File: config.mk
export PLATFORM = asap7
export DESIGN_NAME = pwm_desorption_core
export DESIGN_NICKNAME = d
export VERILOG_FILES = /design/src/rtl/pwm_desorption_core.sv
export SDC_FILE = /design/constraint.sdc
export NUM_CORES = 1
export LEC_CHECK = 0
export BUFFER_PORTS_ARGS = -buffer_cell BUFx3_ASAP7_75t_R
export CORE_MARGIN = 1
export CORE_UTILIZATION = 28
export CORNER = BC
export DETAILED_ROUTE_END_ITERATION = 7
export GPL_TIMING_DRIVEN = 0
export PLACE_DENSITY = 0.52
export RECOVER_POWER = 100
export SLEW_MARGIN = 30
export SYNTH_ARGS = -nofsm -noshare
export SYNTH_HDL_FRONTEND = slang
export SYNTH_SLANG_ARGS = --single-unit
File: constraint.sdc
# times in ps, capacitances in fF
create_clock -name clk_i -period 610 [get_ports clk_i]
set_clock_uncertainty 10 [all_clocks]
set_input_delay 122 -clock clk_i [delete_from_list [all_inputs] [get_ports clk_i]]
set_output_delay 122 -clock clk_i [all_outputs]
set_load 2 [all_outputs]
File: src/rtl/pwm_desorption_core.sv
// Desorption heater PWM core: pad-level register writes, start/abort control,
// and one complementary dead-time-protected PWM pair with status and pulse count.
module pwm_desorption_core #(
    parameter int CNT_W       = 12,
    parameter int SYNC_STAGES = 2
) (
    input  logic        clk_i,
    input  logic        rst_ni,
    input  logic [16:0] ui_PAD2CORE,
    output logic [16:0] uo_CORE2PAD
);

    typedef enum logic [1:0] {IDLE, RUN, DONE} state_e;

    localparam int               CMP_W      = CNT_W + 9;
    localparam logic [CNT_W-1:0] PERIOD_RST = CNT_W'(1000);
    localparam logic [7:0]       DEAD_RST   = 8'd4;
    localparam logic [8:0]       LEN_MAX    = '1;

    logic [16:0]      sync_q [SYNC_STAGES];
    logic [16:0]      sync_d [SYNC_STAGES];
    logic             stb_prev_q, stb_prev_d, start_prev_q, start_prev_d;
    state_e           state_q, state_d;
    logic [CNT_W-1:0] period_sh_q, period_sh_d, duty_sh_q, duty_sh_d;
    logic [CNT_W-1:0] pulses_sh_q, pulses_sh_d;
    logic [7:0]       dead_sh_q, dead_sh_d;
    logic [CNT_W-1:0] period_q, period_d, duty_q, duty_d, pulses_q, pulses_d;
    logic [7:0]       dead_q, dead_d;
    logic [CNT_W-1:0] cnt_q, cnt_d, count_q, count_d;
    logic [8:0]       hi_len_q, hi_len_d, lo_len_q, lo_len_d;
    logic             pwm_hi_q, pwm_hi_d, pwm_lo_q, pwm_lo_d;
    logic             done_q, done_d, err_q, err_d;

    logic [16:0]      pad_s;
    logic             stb_rise, start_rise, abort, cfg_ok, wrap, raw_d;
    logic [11:0]      count_field;

    always_comb begin
        sync_d[0] = ui_PAD2CORE;
        for (int i = 1; i < SYNC_STAGES; i++) begin
            sync_d[i] = sync_q[i-1];
        end
        pad_s      = sync_q[SYNC_STAGES-1];
        stb_rise   = pad_s[14] & ~stb_prev_q;
        start_rise = pad_s[15] & ~start_prev_q;
        abort      = pad_s[16];
        cfg_ok     = (period_sh_q >= CNT_W'(2)) && (duty_sh_q <= period_sh_q) &&
                     (CMP_W'(dead_sh_q) < CMP_W'(period_sh_q));
        wrap       = (state_q == RUN) && (cnt_q == period_q - CNT_W'(1));
    end

    always_comb begin
        stb_prev_d   = pad_s[14];
        start_prev_d = pad_s[15];
        state_d      = state_q;
        period_sh_d  = period_sh_q;
        duty_sh_d    = duty_sh_q;
        pulses_sh_d  = pulses_sh_q;
        dead_sh_d    = dead_sh_q;
        period_d     = period_q;
        duty_d       = duty_q;
        pulses_d     = pulses_q;
        dead_d       = dead_q;
        cnt_d        = cnt_q;
        count_d      = count_q;
        done_d       = done_q;
        err_d        = err_q;

        if (stb_rise) begin
            err_d = 1'b0;
            case (pad_s[13:12])
                2'd0:    period_sh_d = pad_s[CNT_W-1:0];
                2'd1:    duty_sh_d   = pad_s[CNT_W-1:0];
                2'd2:    pulses_sh_d = pad_s[CNT_W-1:0];
                default: dead_sh_d   = pad_s[7:0];
            endcase
        end

        case (state_q)
            RUN: begin
                if (abort) begin
                    state_d = IDLE;
                end else if (wrap) begin
                    // PERIOD/DUTY follow the shadows only at a period boundary
                    cnt_d    = '0;
                    period_d = period_sh_q;
                    duty_d   = duty_sh_q;
                    count_d  = count_q + CNT_W'(1);
                    if ((pulses_q != '0) && (count_d == pulses_q)) begin
                        state_d = DONE;
                        done_d  = 1'b1;
                    end
                end else begin
                    cnt_d = cnt_q + CNT_W'(1);
                end
            end
            default: begin
                if (abort) begin
                    state_d = IDLE;
                end else if (start_rise) begin
                    if (cfg_ok) begin
                        state_d  = RUN;
                        period_d = period_sh_q;
                        duty_d   = duty_sh_q;
                        pulses_d = pulses_sh_q;
                        dead_d   = dead_sh_q;
                        cnt_d    = '0;
                        count_d  = '0;
                        done_d   = 1'b0;
                    end else begin
                        err_d = 1'b1;
                    end
                end
            end
        endcase

        // Run lengths of raw high/low; a side turns on once its run exceeds DEAD
        raw_d    = (cnt_d < duty_d);
        hi_len_d = '0;
        lo_len_d = '0;
        if (state_d == RUN) begin
            if (raw_d) begin
                hi_len_d = (hi_len_q == LEN_MAX) ? hi_len_q : hi_len_q + 9'd1;
            end else begin
                lo_len_d = (lo_len_q == LEN_MAX) ? lo_len_q : lo_len_q + 9'd1;
            end
        end
        pwm_hi_d = (hi_len_d > {1'b0, dead_d});
        pwm_lo_d = (lo_len_d > {1'b0, dead_d});
    end

    always_ff @(posedge clk_i or negedge rst_ni) begin
        if (!rst_ni) begin
            for (int i = 0; i < SYNC_STAGES; i++) begin
                sync_q[i] <= '0;
            end
            stb_prev_q   <= 1'b0;
            start_prev_q <= 1'b0;
            state_q      <= IDLE;
            period_sh_q  <= PERIOD_RST;
            duty_sh_q    <= '0;
            pulses_sh_q  <= '0;
            dead_sh_q    <= DEAD_RST;
            period_q     <= PERIOD_RST;
            duty_q       <= '0;
            pulses_q     <= '0;
            dead_q       <= DEAD_RST;
            cnt_q        <= '0;
            count_q      <= '0;
            hi_len_q     <= '0;
            lo_len_q     <= '0;
            pwm_hi_q     <= 1'b0;
            pwm_lo_q     <= 1'b0;
            done_q       <= 1'b0;
            err_q        <= 1'b0;
        end else begin
            for (int i = 0; i < SYNC_STAGES; i++) begin
                sync_q[i] <= sync_d[i];
            end
            stb_prev_q   <= stb_prev_d;
            start_prev_q <= start_prev_d;
            state_q      <= state_d;
            period_sh_q  <= period_sh_d;
            duty_sh_q    <= duty_sh_d;
            pulses_sh_q  <= pulses_sh_d;
            dead_sh_q    <= dead_sh_d;
            period_q     <= period_d;
            duty_q       <= duty_d;
            pulses_q     <= pulses_d;
            dead_q       <= dead_d;
            cnt_q        <= cnt_d;
            count_q      <= count_d;
            hi_len_q     <= hi_len_d;
            lo_len_q     <= lo_len_d;
            pwm_hi_q     <= pwm_hi_d;
            pwm_lo_q     <= pwm_lo_d;
            done_q       <= done_d;
            err_q        <= err_d;
        end
    end

    always_comb begin
        count_field              = '0;
        count_field[CNT_W-1:0]   = count_q;
    end

    assign uo_CORE2PAD = {count_field, err_q, done_q, (state_q == RUN), pwm_lo_q, pwm_hi_q};

endmodule
==> results by group, run 1 <==
STA
  • RSZ-0062 raised after global routing: false
  • Final clock period utilization by the worst path: 91.7%
  • Post-layout min period: 560 ps
  • Max Fclk: 1.79 GHz
  • Headroom to the max-slew limit: 16.2%
  • # setup viols final: 0
  • Sum of negative setup slack: 0 ps
  • Number of pins with negative max-slew slack in the final report: 0
  • Final setup margin: 50.3 ps
  • Transition time at the pin with the least slew margin: 268 ps
  • Final hold violation count: 0

Critical path
  • Startpoint type of the worst setup path: flop
  • Maximum net fanout on the critical path: 10
  • Worst endpoint required time: 655 ps
  • CP arrival: 605 ps
  • Kind of end point of the critical path: flop
  • Kind of critical path: reg -> reg

Clocking
  • Maximum count of clock buffers along a single path: 2
  • CTS H-tree depth: 4
  • Buffers inserted during post-CTS setup optimization: 0
  • Inserted Clock Buffers: 17
  • Clock latency reported for the late side of the worst-skew pair: 62 ps
  • TritonCTS clock tree: done
  • Total number of clock tree sinks: 172
  • Root Buffer: BUFx8
  • CTS clock-pin slew for the worst setup and hold paths: 12 ps
  • Hold_buf cts: 0
  • Gates resized, CTS repair: 0

Logic synthesis
  • Mean instance size in the synthesized netlist: 0.150 sq um
  • Part of the Yosys area used for sequential elements: 45.5%
  • Proportion of register bits with asynchronous set or reset after synthesis: 100%
  • Number of unique standard cell types used by synthesis: 46
  • Yosys warning count: 1
  • Synth Instances: 955
  • Number of storage elements in the synthesis netlist: 172
  • Cell Area, Synth: 143 sq um
  • Commonest register cell after synthesis: DFFASRHQNx1

Routing
  • Routed len/inst: 2.23 microns
  • Post-detailed-route DRC marker count: 0
  • Count of vias placed by the detailed router: 9,381
  • Total detailed-routing wirelength: 3040 microns
  • Antenna viol nets, final: 0
  • Drt pass-1 iters: 4
  • Vias per cell: 6.89
  • Number of design-rule violations left by the first detailed-router iteration: 217

Layout
  • Area Growth Syn to Fin: 15.7%
  • Antenna cell count: 0
  • Most frequent cells in the layout: 172 x DFFASRHQNx1, 172 x TIEHIx1, 107 x INVx1, 84 x BUFx2, 68 x AND2x2
  • Final net count: 1,202
  • Area of the multi-input gates: 67.8 sq um
  • Fillcell total: 2,415
  • Sequential standard cell area: 65.2 sq um
  • Share of cells above drive strength 1: 30.3%

Power
  • Power Dens Cells: 9250 mW/mm^2
  • Part of the power in registers: 36.8%
  • Switching power summed over all nets: 534 uW
  • Worst supply voltage drop on vdd: 0.00318 V
  • Power Internal: 999 uW
  • Sw Share: 34.8%
  • Combinational power share: 31.2%
  • P_leak: 86.3 nW
  • Part of the total power dissipated in the clock network: 32.0%

Place
  • Weighted congestion reported at the end of routability-driven placement: 0.569
  • Input/output buffers: 35
  • HPWL Detailed: 2310 microns
  • Dpl ws: 84.9 ps

Floorplanning
  • Count of pins on the block boundary: 36
  • Number of placement rows: 83
  • Die height: 24.6 microns
  • Die span in x: 24.6 microns
  • Area of the die: 606 sq um
  • Core area: 506 sq um
  • Effective utilization at floorplan: 28.3%

Global route
  • GRT Util Overall: 6.21%
  • Vias in the first global route: 8,433
  • Global route overflow: 0
  • Maximum number of pins on one net before global-route repair: 66
  • Wire length of the first global-routing pass: 4710 microns

Flow run
  • Number of max-cap violations: 0

Worst hold path
  • Min-Delay Path Class: reg -> reg

Status
  • Result of the run: finished clean
[per-layer routing]
metal  GRT usage (%)  wire length (microns)  vias to the layer above
M1                 -                      -                     3528
M2              15.1                   1340                     5520
M3              12.3                   1500                      279
M4              1.31                    134                       54
M5              1.78                     63                        0
M6                 0                      0                        0
M7                 0                      0                        -
[flip-flops by register name (all words and copies together), names as in the netlist]
name	cells
stb_prev_q	1
dead_q	8
pad_s	17
dead_sh_q	8
hi_len_q	9
count_field	12
duty_sh_q	12
done_q	1
err_q	1
lo_len_q	9
period_sh_q	12
pulses_sh_q	12
duty_q	12
pwm_lo_q	1
state_q	2
start_prev_q	1
pulses_q	12
period_q	12
cnt_q	12
sync_d	17
pwm_hi_q	1
[cells in the mapped netlist (9+ instances only)]
| library cell | number | area, sq um |
|---|---|---|
| BUFx2 | 37 | 2.70 |
| NAND2x1 | 58 | 5.07 |
| DFFASRHQNx1 | 172 | 65.2 |
| AND4x1 | 12 | 1.22 |
| XOR2x2 | 15 | 2.41 |
| NAND3x1 | 9 | 1.44 |
| AOI21x1 | 51 | 5.95 |
| OA211x2 | 13 | 1.52 |
| OR3x1 | 44 | 3.85 |
| AO21x1 | 56 | 4.90 |
| XNOR2x2 | 38 | 6.09 |
| OAI21x1 | 21 | 2.45 |
| AND3x1 | 37 | 3.24 |
| INVx1 | 107 | 4.68 |
| AND2x2 | 67 | 5.86 |
| OR4x1 | 11 | 1.12 |
| BUFx6f | 9 | 1.31 |
| NOR2x1 | 24 | 2.10 |
| AO32x1 | 9 | 1.05 |
| OR2x2 | 14 | 1.22 |
| OA21x2 | 62 | 6.33 |
[power groups by stage]
stage | clock network (mW) | logic, mW | registers, mW
after detailed placement | 0 | 0.484 | 0.573
after floorplan | 0 | 0.427 | 0.553
final | 0.490 | 0.479 | 0.564
after global routing | 0.514 | 0.501 | 0.571
after CTS | 0.499 | 0.486 | 0.565
after global placement | 0 | 0.479 | 0.575
[worst max-delay path, cell delays in order, from the launching register on]
cell and delay, ps:
DFFASRHQNx1 59, AND5x1 37, BUFx2 27, AND4x1 26
XNOR2x2 28, NAND3x1 11, OR4x1 24, BUFx2 30
BUFx3 25, AND3x1 25, AOI211x1 11, OR4x1 30
OR4x1 37, OA31x2 30, AO21x1 18, OA211x2 25
OR5x1 38, OR4x1 28, OA211x2 27
[logic make-up (layout without fill, tap and decap cells)]
family	after synthesis	in the layout	share of synthesized area (%)
AO/OA/AOI/OAI	258	258	21.0
XOR/XNOR	55	55	6.18
adder cells (fa/ha/maj)	6	6	0.550
buffers and inverters	163	233	6.74
flip-flops	172	172	45.5
other	1	172	0.0305
AND/OR/NAND/NOR	300	300	19.9
[worst paths after layout]
path | start | endpoint | slack [ps] | cells past startpoint
max | period_q[0] | pwm_hi_q | 50 | 18
min in group asynchronous | rst_ni | sync_d[16] | 94 | 2
min | sync_d[1] | pad_s[1] | 19 | 1
max reg2reg | period_q[0] | pwm_hi_q | 50 | 18
max in group asynchronous | rst_ni | period_q[6] | 210 | 4
min reg2reg | sync_d[1] | pad_s[1] | 19 | 1
[through the flow]
stage / power, mW / hold WS (ps) / instance area (sq um) / cells / util (%)
finish: 1.53 / 18.6 / 166 / 1362 / 32.7
CTS: 1.55 / 17.7 / 168 / 1362 / 33.2
global route: 1.59 / 17.9 / 166 / 1362 / 32.7
detailed placement: 1.06 / 21.1 / 160 / 1330 / 31.6
global placement: 1.05 / 21.3 / 159 / 1327 / 31.4
floorplan: 0.980 / 20.8 / 151 / 1126 / -
[layout make-up]
type | instances | area share, %
multi-input combinational | 619 | 41.0
sequential | 172 | 39.4
tie | 172 | 4.54
clock buffer | 18 | 3.34
tap | 166 | 2.92
inverter | 107 | 2.83
buffer | 56 | 2.72
timing repair buffer | 38 | 1.68
clock inverter | 14 | 1.65
(Power assumes the default switching activity.)
==> run 2, diff against run 1 <==
Settings changed: ABC_AREA set to 1, SKIP_CTS_REPAIR_TIMING set to 1.
Clock period 610 ps to 710 ps, I/O delays scaled along.
==> run 2 against run 1 <==
  * Utilization down 0.97 points
  * Worst setup slack better by 35 ps
  * Hold slack got worse by 0.30 ps
  * Global-route usage fell by 0.38 points
  * Critical endpoint unchanged
  * Largest power group is now combinational cells
==> results by group, run 2 <==
Status
  • Result of the run: finished clean

Floorplanning
  • Die height: 26.5 microns
  • Count of pins on the block boundary: 36
  • Core area: 594 sq um
  • Number of placement rows: 90
  • Die span in x: 26.5 microns
  • Area of the die: 702 sq um
  • Effective utilization at floorplan: 28.3%

STA
  • Number of pins with negative max-slew slack in the final report: 0
  • # setup viols final: 0
  • Final clock period utilization by the worst path: 88.0%
  • Transition time at the pin with the least slew margin: 268 ps
  • Max Fclk: 1.60 GHz
  • Sum of negative setup slack: 0 ps
  • Final hold violation count: 0
  • RSZ-0062 raised after global routing: false
  • Worst hold slack after final layout: 18.3 ps
  • Post-layout min period: 625 ps
  • Headroom to the max-slew limit: 16.3%

Layout
  • Cell Count, Final, Fillers Out: 1,644
  • Sequential standard cell area: 65.2 sq um
  • Area of the multi-input gates: 88.1 sq um
  • Area Growth Syn to Fin: 12.4%
  • Share of cells above drive strength 1: 18.5%
  • Antenna cell count: 0
  • Final standard cell area without fillers: 189 sq um
  • Fillcell total: 2,848
  • Final net count: 1,470
  • Most frequent cells in the layout: 196 x INVx1, 172 x DFFASRHQNx1, 172 x TIEHIx1, 162 x NOR2x1, 116 x NAND2x1
  • Most frequent standard cell in the layout excluding fill and tap cells: INVx1

Routing
  • Total detailed-routing wirelength: 3290 microns
  • Number of design-rule violations left by the first detailed-router iteration: 158
  • Wire length on M2: 1390 microns
  • WL M3: 1730 microns
  • Antenna viol nets, final: 0
  • Vias per cell: 6.35
  • DR WL M4: 112 microns
  • Count of vias placed by the detailed router: 10,400
  • Post-detailed-route DRC marker count: 0
  • Top routing layer in use: M5
  • Routed len/inst: 2.00 microns
  • Drt pass-1 iters: 3

Power
  • P_leak: 95.6 nW
  • Switching power summed over all nets: 812 uW
  • Combinational power share: 52.6%
  • Power Dens Cells: 9440 mW/mm^2
  • Power Internal: 971 uW
  • Part of the total power dissipated in the clock network: 22.5%
  • Sw Share: 45.5%
  • Worst supply voltage drop on vdd: 0.00304 V
  • Total power after layout: 1.78 mW
  • Part of the power in registers: 24.9%

Critical path
  • Delay-heaviest family, CP: simple AND/OR/NAND/NOR gates
  • Cell type of the slowest stage on the worst timing path: DFFASRHQNx1
  • Max incr delay on CP: 56 ps
  • Kind of critical path: reg -> reg
  • Depth of the worst register-to-register path: 26
  • Kind of end point of the critical path: flop
  • Worst endpoint required time: 744 ps
  • Crit Reg-Reg Endpoint: pwm_hi_q
  • CP arrival: 659 ps
  • Maximum net fanout on the critical path: 10
  • Worst reg-to-reg setup slack: 85 ps
  • Source of the worst register-to-register timing path: period_q[3]
  • WP buf/inv: 2
  • Startpoint type of the worst setup path: flop
  • Cell with the most instances on the worst path: NAND2x1
  • Crit path depth: 26

Global route
  • Wire length of the first global-routing pass: 5180 microns
  • Global route overflow: 0
  • GRT Util Overall: 5.83%
  • Vias in the first global route: 9,815
  • Maximum number of pins on one net before global-route repair: 72

Logic synthesis
  • Biggest area contributors in the synthesized netlist: DFFASRHQNx1 39%, NOR2x1 8.2%, OAI21x1 6.2%
  • Cell taking the most area after synthesis: DFFASRHQNx1
  • Part of the Yosys area used for sequential elements: 38.8%
  • Synth top area share: 38.8%
  • Synth Instances: 1,224
  • Count leader, synth: INVx1
  • Yosys warning count: 1
  • Proportion of register bits with asynchronous set or reset after synthesis: 100%
  • Top cells by count, synth: 195 x INVx1, 172 x DFFASRHQNx1, 158 x NOR2x1
  • Commonest register cell after synthesis: DFFASRHQNx1
  • Number of unique standard cell types used by synthesis: 44
  • Number of storage elements in the synthesis netlist: 172
  • Cell Area, Synth: 168 sq um
  • Mean instance size in the synthesized netlist: 0.137 sq um

Flow run
  • Number of max-cap violations: 0

Clocking
  • Clock latency reported for the late side of the worst-skew pair: 62 ps
  • Maximum count of clock buffers along a single path: 2
  • CTS H-tree depth: 4
  • Root Buffer: BUFx8
  • CTS clock-pin slew for the worst setup and hold paths: 10 ps
  • TritonCTS clock tree: done
  • Total number of clock tree sinks: 172
  • Inserted Clock Buffers: 17

Place
  • DP Area: 185 sq um
  • HPWL Detailed: 2610 microns
  • Input/output buffers: 35
  • Placed insts: 1,612
  • Weighted congestion reported at the end of routability-driven placement: 0.546

Worst hold path
  • HP Start: sync_d[0]
  • Sink of the worst hold path: pad_s[0]
  • Hold path depth: 1
  • Min-Delay Path Class: reg -> reg
-- run 2: worst reg2reg max path, stage by stage (launching register included) --
cell	delay (ps)
DFFASRHQNx1	56
NAND2x1	37
NOR2x2	19
NAND3x1	36
NOR2x2	18
NAND3x1	26
AND2x2	21
OAI21x1	13
NOR2x2	13
INVx1	13
OAI21x1	11
BUFx2	47
NAND3x2	15
NAND2x1	31
XNOR2x1	25
NAND2x2	10
NOR2x1	21
NAND2x2	10
NOR2x1	28
NOR2x2	39
NAND2x1	36
OAI21x1	18
NAND2x1	15
NOR2x1	9
NAND2x1	11
NOR2x1	11
AOI21x1	11
-- run 2: kinds of logic (layout without fill, tap and decap cells) --
group                      count (synthesis)  count (layout)  share of synthesized area, %
and+or+nand+nor                          451             451                          28.7
AOI/OAI and AO/OA                        282             282                          17.9
buffers and inverters                    252             321                          8.26
DFF                                      172             172                          38.8
xor gates and xnor gates                  63              63                          6.06
adders and majority gates                  3               3                         0.234
other                                      1             172                        0.0260
-- run 2: stage by stage --
stage	utilization (%)	setup slack [ps]
finish	31.8	85.5
global route	31.8	60.1
CTS	32.2	142
detailed placement	31.1	146
global placement	30.9	147
floorplan	-	211
-- run 2: how the worst max path moves through the flow --
stage | endpoint | start | slack, ps
after floorplan | pwm_hi_q | period_q[3] | 211
after global placement | pwm_hi_q | period_q[3] | 147
after detailed placement | pwm_hi_q | period_q[3] | 146
after CTS | pwm_hi_q | period_q[3] | 142
after global routing | pwm_hi_q | period_q[3] | 60
final | pwm_hi_q | period_q[3] | 85
-- run 2: power groups by stage --
stage / logic [mW] / clock network, mW / registers (mW)
after global routing: 0.985 / 0.421 / 0.449
after CTS: 0.979 / 0.411 / 0.445
after floorplan: 0.874 / 0 / 0.442
after detailed placement: 0.977 / 0 / 0.451
final: 0.937 / 0.402 / 0.444
after global placement: 0.969 / 0 / 0.452
-- run 2: metal layers --
layer | track usage (%) | vias to the layer above
M7 | 0 | -
M6 | 0 | 0
M5 | 1.26 | 0
M4 | 0.989 | 44
M3 | 12.4 | 271
M2 | 13.5 | 5994
M1 | - | 4123
-- run 2: area by class of cell --
type	count	area share, %
tap	180	2.78
sequential	172	34.5
clock inverter	9	0.409
tie	172	3.98
timing repair buffer	37	1.43
buffer	48	2.26
clock buffer	23	3.15
multi-input combinational	799	46.7
inverter	204	4.82
